<file path="src/rtl/eq_coef_ctl_loader.sv">
// Equaliser coefficient RAM loader: decodes toggle-handshaked control words into
// single writes or bulk fills (start..N_CHAN-1), with readback status counters.
module eq_coef_ctl_loader #(
  parameter int ADDR_W = 11,
  parameter int COEF_W = 16,
  parameter int N_CHAN = 2048
) (
  input  logic              user_clk,
  input  logic              user_rst_n,
  input  logic [31:0]       ctl_word,
  output logic [ADDR_W-1:0] coef_addr,
  output logic [COEF_W-1:0] coef_data,
  output logic              coef_we,
  output logic              busy,
  output logic [15:0]       wr_count,
  output logic              overrun,
  output logic              addr_err
);

  localparam logic [2:0] ST_ARM   = 3'd0;
  localparam logic [2:0] ST_IDLE  = 3'd1;
  localparam logic [2:0] ST_QUAL  = 3'd2;
  localparam logic [2:0] ST_WRITE = 3'd3;
  localparam logic [2:0] ST_FILL  = 3'd4;

  localparam logic [ADDR_W:0]   N_CHAN_W  = (ADDR_W+1)'(N_CHAN);
  localparam logic [ADDR_W-1:0] LAST_ADDR = ADDR_W'(N_CHAN - 1);

  logic [2:0]        state_reg;
  logic              ref_tog_reg;
  logic [31:0]       cand_reg;

  logic [ADDR_W-1:0] cand_addr;
  logic [COEF_W-1:0] cand_coef;
  logic              req_tog;
  logic              clr_status;
  logic              qual_stable;
  logic              addr_oob;
  logic              op_active;

  assign cand_addr   = cand_reg[16 +: ADDR_W];
  assign cand_coef   = cand_reg[0 +: COEF_W];
  assign req_tog     = ctl_word[31];
  assign clr_status  = ctl_word[29];
  assign qual_stable = (ctl_word == cand_reg);
  assign addr_oob    = ({1'b0, cand_addr} >= N_CHAN_W);
  assign op_active   = (state_reg == ST_WRITE) || (state_reg == ST_FILL);
  assign busy        = (state_reg != ST_IDLE);

  always_ff @(posedge user_clk or negedge user_rst_n) begin
    if (!user_rst_n) begin
      state_reg   <= ST_ARM;
      ref_tog_reg <= 1'b0;
      cand_reg    <= '0;
      coef_addr   <= '0;
      coef_data   <= '0;
      coef_we     <= 1'b0;
    end else begin
      case (state_reg)
        // Latch whatever toggle is present so a request left over from before reset is ignored.
        ST_ARM: begin
          ref_tog_reg <= req_tog;
          state_reg   <= ST_IDLE;
        end
        ST_IDLE: begin
          if (req_tog != ref_tog_reg) begin
            cand_reg  <= ctl_word;
            state_reg <= ST_QUAL;
          end
        end
        // Only act on a word seen unchanged for two cycles; software may update it piecewise.
        ST_QUAL: begin
          if (qual_stable) begin
            ref_tog_reg <= cand_reg[31];
            if (addr_oob) begin
              state_reg <= ST_IDLE;
            end else begin
              coef_addr <= cand_addr;
              coef_data <= cand_coef;
              coef_we   <= 1'b1;
              state_reg <= cand_reg[30] ? ST_FILL : ST_WRITE;
            end
          end else if (req_tog != ref_tog_reg) begin
            cand_reg <= ctl_word;
          end else begin
            state_reg <= ST_IDLE;
          end
        end
        ST_WRITE: begin
          coef_we     <= 1'b0;
          ref_tog_reg <= req_tog;
          state_reg   <= ST_IDLE;
        end
        ST_FILL: begin
          if (coef_addr == LAST_ADDR) begin
            coef_we     <= 1'b0;
            ref_tog_reg <= req_tog;
            state_reg   <= ST_IDLE;
          end else begin
            coef_addr <= coef_addr + 1'b1;
          end
        end
        default: begin
          coef_we   <= 1'b0;
          state_reg <= ST_ARM;
        end
      endcase
    end
  end

  // Status for readback; clear is a level and wins over any same-cycle update.
  always_ff @(posedge user_clk or negedge user_rst_n) begin
    if (!user_rst_n) begin
      wr_count <= '0;
      overrun  <= 1'b0;
      addr_err <= 1'b0;
    end else if (clr_status) begin
      wr_count <= '0;
      overrun  <= 1'b0;
      addr_err <= 1'b0;
    end else begin
      if (coef_we && (wr_count != 16'hFFFF)) begin
        wr_count <= wr_count + 16'd1;
      end
      if (op_active && (req_tog != ref_tog_reg)) begin
        overrun <= 1'b1;
      end
      if ((state_reg == ST_QUAL) && qual_stable && addr_oob) begin
        addr_err <= 1'b1;
      end
    end
  end

endmodule

</file>
<file path="config.mk">
export PLATFORM = asap7
export DESIGN_NAME = eq_coef_ctl_loader
export DESIGN_NICKNAME = d
export VERILOG_FILES = /design/src/rtl/eq_coef_ctl_loader.sv
export SDC_FILE = /design/constraint.sdc
export NUM_CORES = 1
export LEC_CHECK = 0
export BUFFER_PORTS_ARGS = -buffer_cell BUFx2_ASAP7_75t_R
export CORE_MARGIN = 1
export CORE_UTILIZATION = 53
export CORNER = BC
export CTS_BUF_LIST = BUFx16f_ASAP7_75t_R
export DETAILED_ROUTE_END_ITERATION = 7
export PLACE_DENSITY_LB_ADDON = 0.3
export SETUP_SLACK_MARGIN = 5.0
export SYNTH_ARGS = -nofsm -noshare
export SYNTH_HDL_FRONTEND = slang
export SYNTH_SLANG_ARGS = --single-unit
</file>
<file path="constraint.sdc">
# times in ps, capacitances in fF
create_clock -name user_clk -period 330 [get_ports user_clk]
set_clock_uncertainty 15 [all_clocks]
set_input_delay 66 -clock user_clk [delete_from_list [all_inputs] [get_ports user_clk]]
set_output_delay 66 -clock user_clk [all_outputs]
set_load 0.5 [all_outputs]
</file>
==> metrics.log, run 1 <==
INFO  metric outcome = completed
INFO  metric synth_warnings = 1
INFO  metric finalNetCount = 655
INFO  metric postCtsSetupBuffers = 0
INFO  metric worstPathRequired = 346 ps
INFO  metric dpl_cell_area = 80.6 um2
INFO  metric holdWs = 23.8 ps
INFO  metric post_synth_main_area_contributors = DFFASRHQNx1_ASAP7_75t_R (44%), XNOR2x2_ASAP7_75t_R (6.7%), AO22x2_ASAP7_75t_R (6.3%)
INFO  metric area.growth.synth_to_final = 20.2%
INFO  metric drtAntennaViolNets = 0
INFO  metric fmax = 3430 MHz
INFO  metric dieArea = 181 um2
INFO  metric post_route_cells_drive_above_1_share = 35.9%
INFO  metric worst_setup_path_end_kind = flip-flop
INFO  metric std_cell_rows = 42
INFO  metric post-route-cell-area = 83.8 um2
INFO  metric crit_slowest_cell = DFFASRHQNx1_ASAP7_75t_R
INFO  metric cts_hold_buffers = 0
INFO  metric drc_violations_left = 0
INFO  metric wl = 1.40 mm
INFO  metric synthCells = 463
INFO  metric finalSetupViolCount = 0
INFO  metric dp_hpwl = 1.04 mm
INFO  metric design.portCount = 81
INFO  metric minimum_clock_period = 291 ps
INFO  metric initial_utilization = 53.9%
INFO  metric wl_per_cell = 1.97 um
INFO  metric period_share = 88.3%
INFO  metric grt_pass1_wl = 2.21 mm
INFO  metric global_route.overflow_total = 0
INFO  metric grt_setup_unrepaired = false
INFO  metric synth_area_per_cell = 0.151 um2
INFO  metric fillerInstances = 694
INFO  metric place.gp.congestion = 0.534
INFO  metric synth_seq_cells = 81
INFO  metric final-hold-violation-count = 0
INFO  metric crit_path_cell_trace = XNOR2x2 > OR4x1 > OR5x1 > OR4x2 > AO21x2 > BUFx6f > AO22x1
INFO  metric ctsLongestPathBuffers = 2
INFO  metric worst_setup_hold_path_clk_slew = 9 ps
INFO  metric grt_pass1_vias = 4589
INFO  metric dp.cells = 694
INFO  metric data_arrival_at_the_endpoint_of_the_critical_path = 307 ps
INFO  metric critPathBufInv = 1
INFO  metric top_library_cells_by_usage_in_the_layout_fill_and_taps_aside = DFFASRHQNx1_ASAP7_75t_R (81), TIEHIx1_ASAP7_75t_R (81), BUFx2_ASAP7_75t_R (79), INVx1_ASAP7_75t_R (58), NOR2x1_ASAP7_75t_R (39)
INFO  metric finish.cell_count_without_fillers = 708
INFO  metric cts_sinks = 81
INFO  metric antenna_cells = 0
INFO  metric longest_individual_stage_delay_on_the_worst_path = 51 ps
INFO  metric die_h = 13.5 um
INFO  metric clk_root_buffer_cell = BUFx16f_ASAP7_75t_R
INFO  metric yosysTopAreaCell = DFFASRHQNx1_ASAP7_75t_R
INFO  metric synthFlopType = DFFASRHQNx1_ASAP7_75t_R
INFO  metric netlist_area = 69.7 um2
INFO  metric ctsResizeCount = 0
INFO  metric detailedRoute.firstPassIterationCount = 4
INFO  metric grt_max_degree = 82
INFO  metric relSlewSlack = 40.0%
INFO  metric tightestPinTransition = 192 ps
INFO  metric largest_register_ffs = 32
INFO  metric core_region_area = 129 um2
INFO  metric synth.distinct_cells = 38
INFO  metric cts_htree_levels = 3
INFO  metric floorplan.die.width = 13.5 um
INFO  metric path_class = flip-flop to flip-flop
INFO  metric timing_max_transition_violations_final = 0
INFO  metric hold_class = input port to asynchronous set/reset pin
INFO  metric crit_path_launch_type = flip-flop
INFO  metric cp_max_fo = 32
INFO  metric synth_sequential_area_ratio = 44.1%
INFO  metric tritoncts = built
INFO  metric critical-path-top-delay-family = simple AND/OR/NAND/NOR gates
INFO  metric ir_worst_vdd = 3.50 mV
INFO  metric async_set_or_reset_flop_fraction_in_the_synthesized_netlist = 100%
INFO  metric setup-tns-final = 0 ps
INFO  metric route.vias.total = 4883
INFO  metric p_per_area = 8810 nW/um2
INFO  metric route.detailed.vias_per_inst = 6.90
INFO  metric max_cap_violations = 0
INFO  metric yosysTopAreaCellShare = 44.1%
INFO  metric count_of_input_and_output_buffers = 79
INFO  metric cts_inserted_buffers = 9
INFO  metric detailedRoute.firstIterationViolations = 93
INFO  metric clock_latency_on_the_worst_skew_pair = 38 ps
INFO  metric globalRouteTotalUtil = 9.56%
INFO  metric leakagePower = 50.9 nW
[power by group]
part / switching [W] / internal, W / leakage (nW)
clock: 0.000154 / 0.000253 / 3.13
combinational: 0.0000295 / 0.0000203 / 38.0
sequential: 0.0000000840 / 0.000281 / 9.74
total: 0.000184 / 0.000554 / 50.9
[area by class of cell]
class                   count  area (um2)  share of cell area [%]
clock inverters             5       0.321                   0.383
multi-input cells         301        34.6                    41.3
repair buffers             88        6.72                    8.02
well taps                  84        2.45                    2.92
clock buffers               9        2.89                    3.45
inverters                  58        2.54                    3.03
tie cells                  82        3.59                    4.28
flip-flops and latches     81        30.7                    36.7
[metal layers]
layer	global-route usage, %	vias up	routed length (um)
M5	3.55	2	60
M4	2.91	63	131
M1	-	1824	-
M7	0	-	0
M6	0	0	0
M2	20.4	2691	492
M3	19.9	303	712
[path summary, 6_finish.rpt]
path / from / to / slack (ps) / cells past startpoint
max: cand_reg[26]$_DFFE_PN0P_ / cand_reg[29]$_DFFE_PN0P_ / 39 / 7
min: user_rst_n / coef_addr[5]$_DFFE_PN0P_ / 24 / 2
max reg2reg: cand_reg[26]$_DFFE_PN0P_ / cand_reg[29]$_DFFE_PN0P_ / 39 / 7
min reg2reg: coef_data[13]$_DFFE_PN0P_ / coef_data[13]$_DFFE_PN0P_ / 25 / 1
max in group asynchronous: user_rst_n / coef_data[0]$_DFFE_PN0P_ / 212 / 2
min in group user_clk: coef_data[13]$_DFFE_PN0P_ / coef_data[13]$_DFFE_PN0P_ / 25 / 1
[stage by stage]
stage | worst slack [ps] | power (W) | util [%]
detailed placement | 24.2 | 0.000336 | 62.4
global placement | 26.5 | 0.000335 | 62.4
floorplan | 45.7 | 0.000312 | -
finish | 38.7 | 0.000738 | 64.8
CTS | 46.5 | 0.000740 | 64.8
global route | 35.1 | 0.000755 | 64.8
[kinds of logic (layout without fill, tap and decap cells)]
logic type,Yosys count,after routing,share of synthesized area [%]
other,2,82,0.126
AOI/OAI and AO/OA,103,103,19.7
DFF,81,81,44.1
buffers and inverters,79,160,6.21
and+or+nand+nor,160,160,21.1
xor gates and xnor gates,38,38,8.77
[synthesized netlist by cell type, types with 3 or more instances]
master	count
AO22x2_ASAP7_75t_R	30
OR3x1_ASAP7_75t_R	14
AO21x1_ASAP7_75t_R	4
OA21x2_ASAP7_75t_R	8
OR4x1_ASAP7_75t_R	12
INVx1_ASAP7_75t_R	58
OAI21x1_ASAP7_75t_R	8
AND2x2_ASAP7_75t_R	11
OA211x2_ASAP7_75t_R	14
AO221x1_ASAP7_75t_R	4
OR5x1_ASAP7_75t_R	8
BUFx3_ASAP7_75t_R	3
AND4x1_ASAP7_75t_R	3
OR2x2_ASAP7_75t_R	12
XNOR2x2_ASAP7_75t_R	29
BUFx2_ASAP7_75t_R	15
NOR2x1_ASAP7_75t_R	39
DFFASRHQNx1_ASAP7_75t_R	81
AO211x2_ASAP7_75t_R	7
XOR2x2_ASAP7_75t_R	8
AO22x1_ASAP7_75t_R	4
AOI21x1_ASAP7_75t_R	19
NAND2x1_ASAP7_75t_R	20
BUFx6f_ASAP7_75t_R	3
AND3x1_ASAP7_75t_R	36
(Power assumes the default switching activity.)
==> inputs of run 2 (changes only) <==
--- a/config.mk
+++ b/config.mk
@@ -5,9 +5,12 @@
 export SDC_FILE = /design/constraint.sdc
 export NUM_CORES = 1
 export LEC_CHECK = 0
+export ABC_AREA = 1
 export BUFFER_PORTS_ARGS = -buffer_cell BUFx2_ASAP7_75t_R
+export CELL_PAD_IN_SITES_DETAIL_PLACEMENT = 1
+export CELL_PAD_IN_SITES_GLOBAL_PLACEMENT = 2
 export CORE_MARGIN = 1
-export CORE_UTILIZATION = 53
+export CORE_UTILIZATION = 40
 export CORNER = BC
 export CTS_BUF_LIST = BUFx16f_ASAP7_75t_R
 export DETAILED_ROUTE_END_ITERATION = 7
==> metrics.log, run 2 <==
INFO  metric largest_register_ffs = 32 (unchanged)
INFO  metric core_region_area = 214 um2 (+66%)
INFO  metric timing_max_transition_violations_final = 0 (unchanged)
INFO  metric area.growth.synth_to_final = 16.7%
INFO  metric drc_violations_left = 0 (unchanged)
INFO  metric synthFlopType = DFFASRHQNx1_ASAP7_75t_R
INFO  metric tightestPinTransition = 141 ps (-51.4 ps)
INFO  metric max_cap_violations = 0 (unchanged)
INFO  metric global_route.overflow_total = 0 (unchanged)
INFO  metric cts_inserted_buffers = 9 (unchanged)
INFO  metric yosys.cell_count.top_type = INVx1_ASAP7_75t_R
INFO  metric top_library_cells_by_usage_in_the_layout_fill_and_taps_aside = INVx1_ASAP7_75t_R (89), DFFASRHQNx1_ASAP7_75t_R (81), TIEHIx1_ASAP7_75t_R (81), BUFx2_ASAP7_75t_R (79), NAND2x1_ASAP7_75t_R (71)
INFO  metric route.vias.total = 5381 (+10%)
INFO  metric synth_warnings = 1 (unchanged)
INFO  metric finish.cell_count_without_fillers = 887 (+25%)
INFO  metric grt_pass1_wl = 2.73 mm (+23%)
INFO  metric synth_sequential_area_ratio = 35.4% (-8.6 points)
INFO  metric minimum_clock_period = 290 ps (-1.00 ps)
INFO  metric ctsResizeCount = 0 (unchanged)
INFO  metric cts_htree_levels = 3 (unchanged)
INFO  metric hold_class = flip-flop to flip-flop
INFO  metric yosysTopAreaCell = DFFASRHQNx1_ASAP7_75t_R
INFO  metric clock_latency_on_the_worst_skew_pair = 39 ps (about the same)
INFO  metric relSlewSlack = 56.1% (+16 points)
INFO  metric post_synth_main_area_contributors = DFFASRHQNx1_ASAP7_75t_R (35%), NAND2x2_ASAP7_75t_R (11%), OAI21x1_ASAP7_75t_R (8.6%)
INFO  metric floorplan.die.width = 16.7 um (+24%)
INFO  metric ctsLongestPathBuffers = 2 (unchanged)
INFO  metric clk_root_buffer_cell = BUFx16f_ASAP7_75t_R
INFO  metric outcome = completed
INFO  metric initial_utilization = 40.5% (-13 points)
INFO  metric detailedRoute.firstIterationViolations = 77 (-17%)
INFO  metric post_route_cells_drive_above_1_share = 34.0% (-1.9 points)
INFO  metric ir_worst_vdd = 5.05 mV (+44%)
INFO  metric die_h = 16.7 um (+24%)
INFO  metric place.gp.congestion = 0.556 (+4.2%)
INFO  metric std_cell_rows = 54 (+29%)
INFO  metric crit_slowest_cell = DFFASRHQNx1_ASAP7_75t_R
INFO  metric post-layout-total-power = 0.00201 W (+170%)
INFO  metric yosysTopAreaCellShare = 35.4% (-8.6 points)
INFO  metric dp.cells = 871 (+26%)
INFO  metric longest_individual_stage_delay_on_the_worst_path = 50 ps (about the same)
INFO  metric worst_setup_path_end_kind = flip-flop
INFO  metric route.top_layer_used = M5
INFO  metric async_set_or_reset_flop_fraction_in_the_synthesized_netlist = 100% (unchanged)
INFO  metric drtAntennaViolNets = 0 (unchanged)
INFO  metric netlist_area = 86.7 um2 (+24%)
INFO  metric count_of_input_and_output_buffers = 79 (unchanged)
INFO  metric period_share = 88.0% (-0.30 points)
INFO  metric p_per_area = 19900 nW/um2 (+130%)
INFO  metric antenna_cells = 0 (unchanged)
INFO  metric grt_pass1_vias = 5552 (+21%)
INFO  metric m4WireLength = 74 um (-44%)
INFO  metric wl_per_cell = 1.86 um (-5.9%)
INFO  metric cts_sinks = 81 (unchanged)
INFO  metric finalNetCount = 808 (+23%)
INFO  metric leakagePower = 59.2 nW (+16%)
INFO  metric wl = 1.65 mm (+18%)
INFO  metric globalRouteTotalUtil = 7.50% (-2.1 points)
INFO  metric grt_max_degree = 82 (unchanged)
INFO  metric synth_seq_cells = 81 (unchanged)
INFO  metric fmax = 3450 MHz (+0.35%)
INFO  metric crit_path_cell_trace = INVx2 > AND3x1 > INVx1 > AOI21x1 > NOR2x1 > BUFx3 > NAND2x1 > OAI21x1
INFO  metric worstPathRequired = 345 ps (about the same)
INFO  metric dr_wl_m3 = 861 um (+21%)
INFO  metric path_class = flip-flop to flip-flop
INFO  metric synthCells = 615 (+33%)
INFO  metric mostFrequentLayoutCell = INVx1_ASAP7_75t_R
INFO  metric dieArea = 280 um2 (+54%)
INFO  metric route.detailed.vias_per_inst = 6.07 (-12%)
INFO  metric grt_setup_unrepaired = false
INFO  metric setup-tns-final = 0 ps (unchanged)
INFO  metric detailedRoute.firstPassIterationCount = 2 (-2)
INFO  metric crit_path_launch_type = flip-flop
INFO  metric drt_m2_wl = 664 um (+35%)
INFO  metric synth_area_per_cell = 0.141 um2 (-6.4%)
INFO  metric tritoncts = built
INFO  metric dp_hpwl = 1.26 mm (+22%)
INFO  metric worst_setup_hold_path_clk_slew = 10 ps (about the same)
INFO  metric data_arrival_at_the_endpoint_of_the_critical_path = 305 ps (-2 ps)
INFO  metric synth.distinct_cells = 31 (-18%)
INFO  metric final-hold-violation-count = 0 (unchanged)
INFO  metric postCtsSetupBuffers = 0 (unchanged)
INFO  metric cts_hold_buffers = 0 (unchanged)
INFO  metric design.portCount = 81 (unchanged)
INFO  metric finalSetupViolCount = 0 (unchanged)
INFO  metric netlist_top_cells_count = INVx1_ASAP7_75t_R (88), DFFASRHQNx1_ASAP7_75t_R (81), NAND2x1_ASAP7_75t_R (71)
INFO  metric cp_max_fo = 20 (-38%)
-- run 2: changes by cell type after synthesis, sizes merged, moves of 12 or more --
cell   delta
OR4      -12
AO22     -34
NOR2     +25
OA211    -14
NAND2   +114
OAI21    +56
AO21     +25
AND3     -29
XOR2     +38
OR3      -14
INV      +34
-- run 2: cells by family after synthesis --
kind of cell           synth area share (%)
flip-flops                             35.4
XOR/XNOR                               13.2
buffers and inverters                  7.60
other                                 0.101
AO/OA/AOI/OAI                          14.9
AND/OR/NAND/NOR                        28.8
-- run 2: area by class of cell --
class                   count  area, um2
flip-flops and latches     81       30.7
fillers                  1414        113
clock buffers               9       2.89
clock inverters             7      0.467
multi-input cells         418       49.3
inverters                  92       4.11
tie cells                  82       3.59
well taps                 108       3.15
repair buffers             90       6.95
-- run 2: power breakdown --
group,internal (W),switching (W),total (W),leakage (nW)
combinational,0.000467,0.000611,0.00108,46.9
sequential,0.000419,0.0000931,0.000512,9.09
clock,0.000256,0.000167,0.000423,3.23
total,0.00114,0.000871,0.00201,59.2
-- run 2: critical path: cells and delay by family, from the launching register on --
kind,cells,cell delay [ps]
buffers and inverters,3,88
flip-flops,1,50
AO/OA/AOI/OAI,2,39
AND/OR/NAND/NOR,3,79
-- run 2: routing by layer --
| metal | up-vias | GRT usage, % |
|---|---|---|
| M1 | 2106 | - |
| M2 | 3040 | 16.4 |
| M3 | 177 | 16.2 |
| M4 | 58 | 1.80 |
| M5 | 0 | 1.85 |
| M6 | 0 | 0 |
| M7 | - | 0 |
-- run 2: per-stage QoR --
| stage | hold slack, ps | instance area (um2) | utilization (%) | setup WS (ps) |
|---|---|---|---|---|
| floorplan | 21.9 | 90.2 | - | 61.9 |
| global placement | 23.5 | 97.8 | 45.7 | 41.8 |
| detailed placement | 23.6 | 97.8 | 45.7 | 37.0 |
| CTS | 23.8 | 101 | 47.2 | 45.3 |
| global route | 24.7 | 101 | 47.2 | 30.9 |
| finish | 23.2 | 101 | 47.2 | 39.7 |
-- run 2: path summary, 6_finish.rpt --
check	endpoint	start	cells after the start	slack, ps
min	coef_we$_DFFE_PN0P_	coef_we$_DFFE_PN0P_	1	23
min in group asynchronous	coef_addr[6]$_DFFE_PN0P_	user_rst_n	2	32
max reg2reg	coef_addr[8]$_DFFE_PN0P_	state_reg[2]$_DFFE_PN0P_	8	40
max	coef_addr[8]$_DFFE_PN0P_	state_reg[2]$_DFFE_PN0P_	8	40
max in group asynchronous	cand_reg[3]$_DFFE_PN0P_	user_rst_n	2	224
min reg2reg	coef_we$_DFFE_PN0P_	coef_we$_DFFE_PN0P_	1	23
==> inputs of run 3 (changes only) <==
--- a/config.mk
+++ b/config.mk
@@ -9,7 +9,6 @@
 export BUFFER_PORTS_ARGS = -buffer_cell BUFx2_ASAP7_75t_R
 export CELL_PAD_IN_SITES_DETAIL_PLACEMENT = 1
 export CELL_PAD_IN_SITES_GLOBAL_PLACEMENT = 2
-export CORE_MARGIN = 1
 export CORE_UTILIZATION = 40
 export CORNER = BC
 export CTS_BUF_LIST = BUFx16f_ASAP7_75t_R
@@ -19,3 +18,4 @@
 export SYNTH_ARGS = -nofsm -noshare
 export SYNTH_HDL_FRONTEND = slang
 export SYNTH_SLANG_ARGS = --single-unit
+export TNS_END_PERCENT = 1
==> constraint.sdc (replaced) <==
# times in ps, capacitances in fF
create_clock -name user_clk -period 330 [get_ports user_clk]
set_clock_uncertainty 15 [all_clocks]
set_input_delay 49.5 -clock user_clk [delete_from_list [all_inputs] [get_ports user_clk]]
set_output_delay 49.5 -clock user_clk [all_outputs]
set_load 0.5 [all_outputs]
==> metrics.log, run 3 (same netlist as run 2, synthesis figures left out) <==
INFO  metric grt_pass1_vias = 5593 (+0.74%)
INFO  metric outcome = completed
INFO  metric initial_utilization = 40.5% (unchanged)
INFO  metric final-hold-violation-count = 0 (unchanged)
INFO  metric ctsResizeCount = 0 (unchanged)
INFO  metric dp_hpwl = 1.30 mm (+2.6%)
INFO  metric grt_setup_unrepaired = false
INFO  metric longest_individual_stage_delay_on_the_worst_path = 49 ps (about the same)
INFO  metric finalSetupViolCount = 0 (unchanged)
INFO  metric post-route-cell-area = 101 um2 (about the same)
INFO  metric global_route.overflow_total = 0 (unchanged)
INFO  metric m4WireLength = 94 um (+27%)
INFO  metric holdWs = 11.3 ps (-11.9 ps)
INFO  metric worst_setup_hold_path_clk_slew = 9 ps (about the same)
INFO  metric route.top_layer_used = M5
INFO  metric data_arrival_at_the_endpoint_of_the_critical_path = 305 ps (about the same)
INFO  metric drc_violations_left = 0 (unchanged)
INFO  metric tightestPinTransition = 185 ps (+44.1 ps)
INFO  metric design.portCount = 81 (unchanged)
INFO  metric ir_worst_vdd = 5.83 mV (+15%)
INFO  metric ctsLongestPathBuffers = 2 (unchanged)
INFO  metric drt_m2_wl = 672 um (+1.2%)
INFO  metric max_cap_violations = 0 (unchanged)
INFO  metric finalNetCount = 809 (+0.12%)
INFO  metric timing_max_transition_violations_final = 0 (unchanged)
INFO  metric crit_path_cell_trace = INVx2 > AND3x1 > INVx1 > AOI21x1 > NOR2x1 > BUFx3 > NAND2x1 > OAI21x1
INFO  metric relSlewSlack = 42.3% (-14 points)
INFO  metric clk_root_buffer_cell = BUFx16f_ASAP7_75t_R
INFO  metric cts_htree_levels = 3 (unchanged)
INFO  metric p_per_area = 20000 nW/um2 (+0.32%)
INFO  metric leakagePower = 59.3 nW (about the same)
INFO  metric std_cell_rows = 54 (unchanged)
INFO  metric crit_slowest_cell = DFFASRHQNx1_ASAP7_75t_R
INFO  metric postLayoutCoreUtil = 47.2% (about the same)
INFO  metric tritoncts = built
INFO  metric area.growth.synth_to_final = 16.7% (about the same)
INFO  metric globalRouteTotalUtil = 7.79% (+0.29 points)
INFO  metric crit_path_launch_type = flip-flop
INFO  metric mostFrequentLayoutCell = INVx1_ASAP7_75t_R
INFO  metric wl = 1.70 mm (+3.3%)
INFO  metric cts_hold_buffers = 0 (unchanged)
INFO  metric count_of_input_and_output_buffers = 79 (unchanged)
INFO  metric drtAntennaViolNets = 0 (unchanged)
INFO  metric clock_latency_on_the_worst_skew_pair = 39 ps (about the same)
INFO  metric cts_inserted_buffers = 9 (unchanged)
INFO  metric detailedRoute.firstPassIterationCount = 2 (unchanged)
INFO  metric grt_max_degree = 82 (unchanged)
INFO  metric floorplan.die.width = 16.7 um (unchanged)
INFO  metric route.detailed.vias_per_inst = 6.11 (+0.70%)
INFO  metric period_share = 87.8% (-0.13 points)
INFO  metric core_region_area = 214 um2 (unchanged)
INFO  metric post_route_cells_drive_above_1_share = 33.8% (-0.17 points)
INFO  metric fmax = 3450 MHz (+0.14%)
INFO  metric rrSetupSlack = 40 ps (about the same)
INFO  metric path_class = flip-flop to flip-flop
INFO  metric cp_max_fo = 20 (unchanged)
INFO  metric place.gp.congestion = 0.538 (-3.4%)
INFO  metric cts_sinks = 81 (unchanged)
INFO  metric dr_wl_m3 = 886 um (+2.9%)
INFO  metric worstPathRequired = 345 ps (about the same)
INFO  metric minimum_clock_period = 290 ps (-0.414 ps)
INFO  metric antenna_cells = 0 (unchanged)
INFO  metric largest_register_ffs = 32 (unchanged)
INFO  metric die_h = 16.7 um (unchanged)
INFO  metric setup-tns-final = 0 ps (unchanged)
INFO  metric dieArea = 280 um2 (unchanged)
INFO  metric hold_class = input port to asynchronous set/reset pin
INFO  metric grt_pass1_wl = 2.81 mm (+3.0%)
INFO  metric route.vias.total = 5425 (+0.82%)
INFO  metric worst_setup_path_end_kind = flip-flop
INFO  metric critPathBufInv = 3 (unchanged)
INFO  metric critical-path-top-delay-family = buffers and inverters
INFO  metric top_library_cells_by_usage_in_the_layout_fill_and_taps_aside = INVx1_ASAP7_75t_R (91), DFFASRHQNx1_ASAP7_75t_R (81), TIEHIx1_ASAP7_75t_R (81), BUFx2_ASAP7_75t_R (79), NAND2x1_ASAP7_75t_R (71)
INFO  metric dpl_cell_area = 97.8 um2 (about the same)
INFO  metric detailedRoute.firstIterationViolations = 91 (+18%)
INFO  metric wl_per_cell = 1.92 um (+3.2%)
INFO  metric postCtsSetupBuffers = 0 (unchanged)
-- run 3: cell count changes in the layout (fill, tap and decap cells not counted) --
| cell | delta |
|---|---|
| INVx4_ASAP7_75t_R | +2 |
| INVx2_ASAP7_75t_R | -3 |
| INVx1_ASAP7_75t_R | +2 |
| BUFx6f_ASAP7_75t_R | -2 |
| INVx3_ASAP7_75t_R | -1 |
| BUFx3_ASAP7_75t_R | +3 |
-- run 3: final cells by class --
| class | instances | area [um2] |
|---|---|---|
| Fill cell | 1440 | 113 |
| Multi-Input combinational cell | 418 | 49.3 |
| Sequential cell | 81 | 30.7 |
| Timing Repair Buffer | 91 | 6.93 |
| Inverter | 92 | 4.11 |
| Tie cell | 82 | 3.59 |
| Tap cell | 108 | 3.15 |
| Clock buffer | 9 | 2.89 |
| Clock inverter | 7 | 0.481 |
-- run 3: path summary, 6_finish.rpt --
check | depth (start not counted) | to | startpoint
max | 8 | coef_addr[8]$_DFFE_PN0P_ | state_reg[2]$_DFFE_PN0P_
min | 2 | coef_addr[5]$_DFFE_PN0P_ | user_rst_n
max reg2reg | 8 | coef_addr[8]$_DFFE_PN0P_ | state_reg[2]$_DFFE_PN0P_
min reg2reg | 1 | coef_we$_DFFE_PN0P_ | coef_we$_DFFE_PN0P_
max in group asynchronous | 2 | wr_count[7]$_DFFE_PN0P_ | user_rst_n
min in group user_clk | 3 | cand_reg[14]$_DFFE_PN0P_ | ctl_word[14]
-- run 3: metal layers --
metal,GRT usage (%),up-vias
M1,-,2108
M2,16.9,3082
M3,16.6,179
M4,2.26,56
M5,2.02,0
M6,0,0
M7,0,-
-- run 3: where the power goes --
group	switching, W	internal, W
Combinational	0.000615	0.000468
Clock	0.000166	0.000257
Sequential	0.0000939	0.000419
Total	0.000875	0.00114
-- run 3: metrics by stage --
stage | setup slack (ps) | total power, W | std cells
5_1_grt | 31.1 | 0.00209 | 888
2_1_floorplan | 78.4 | 0.00151 | 695
3_3_place_gp | 54.7 | 0.00159 | 872
6_report | 40.2 | 0.00202 | 888
3_5_place_dp | 45.9 | 0.00160 | 872
4_1_cts | 43.4 | 0.00203 | 888
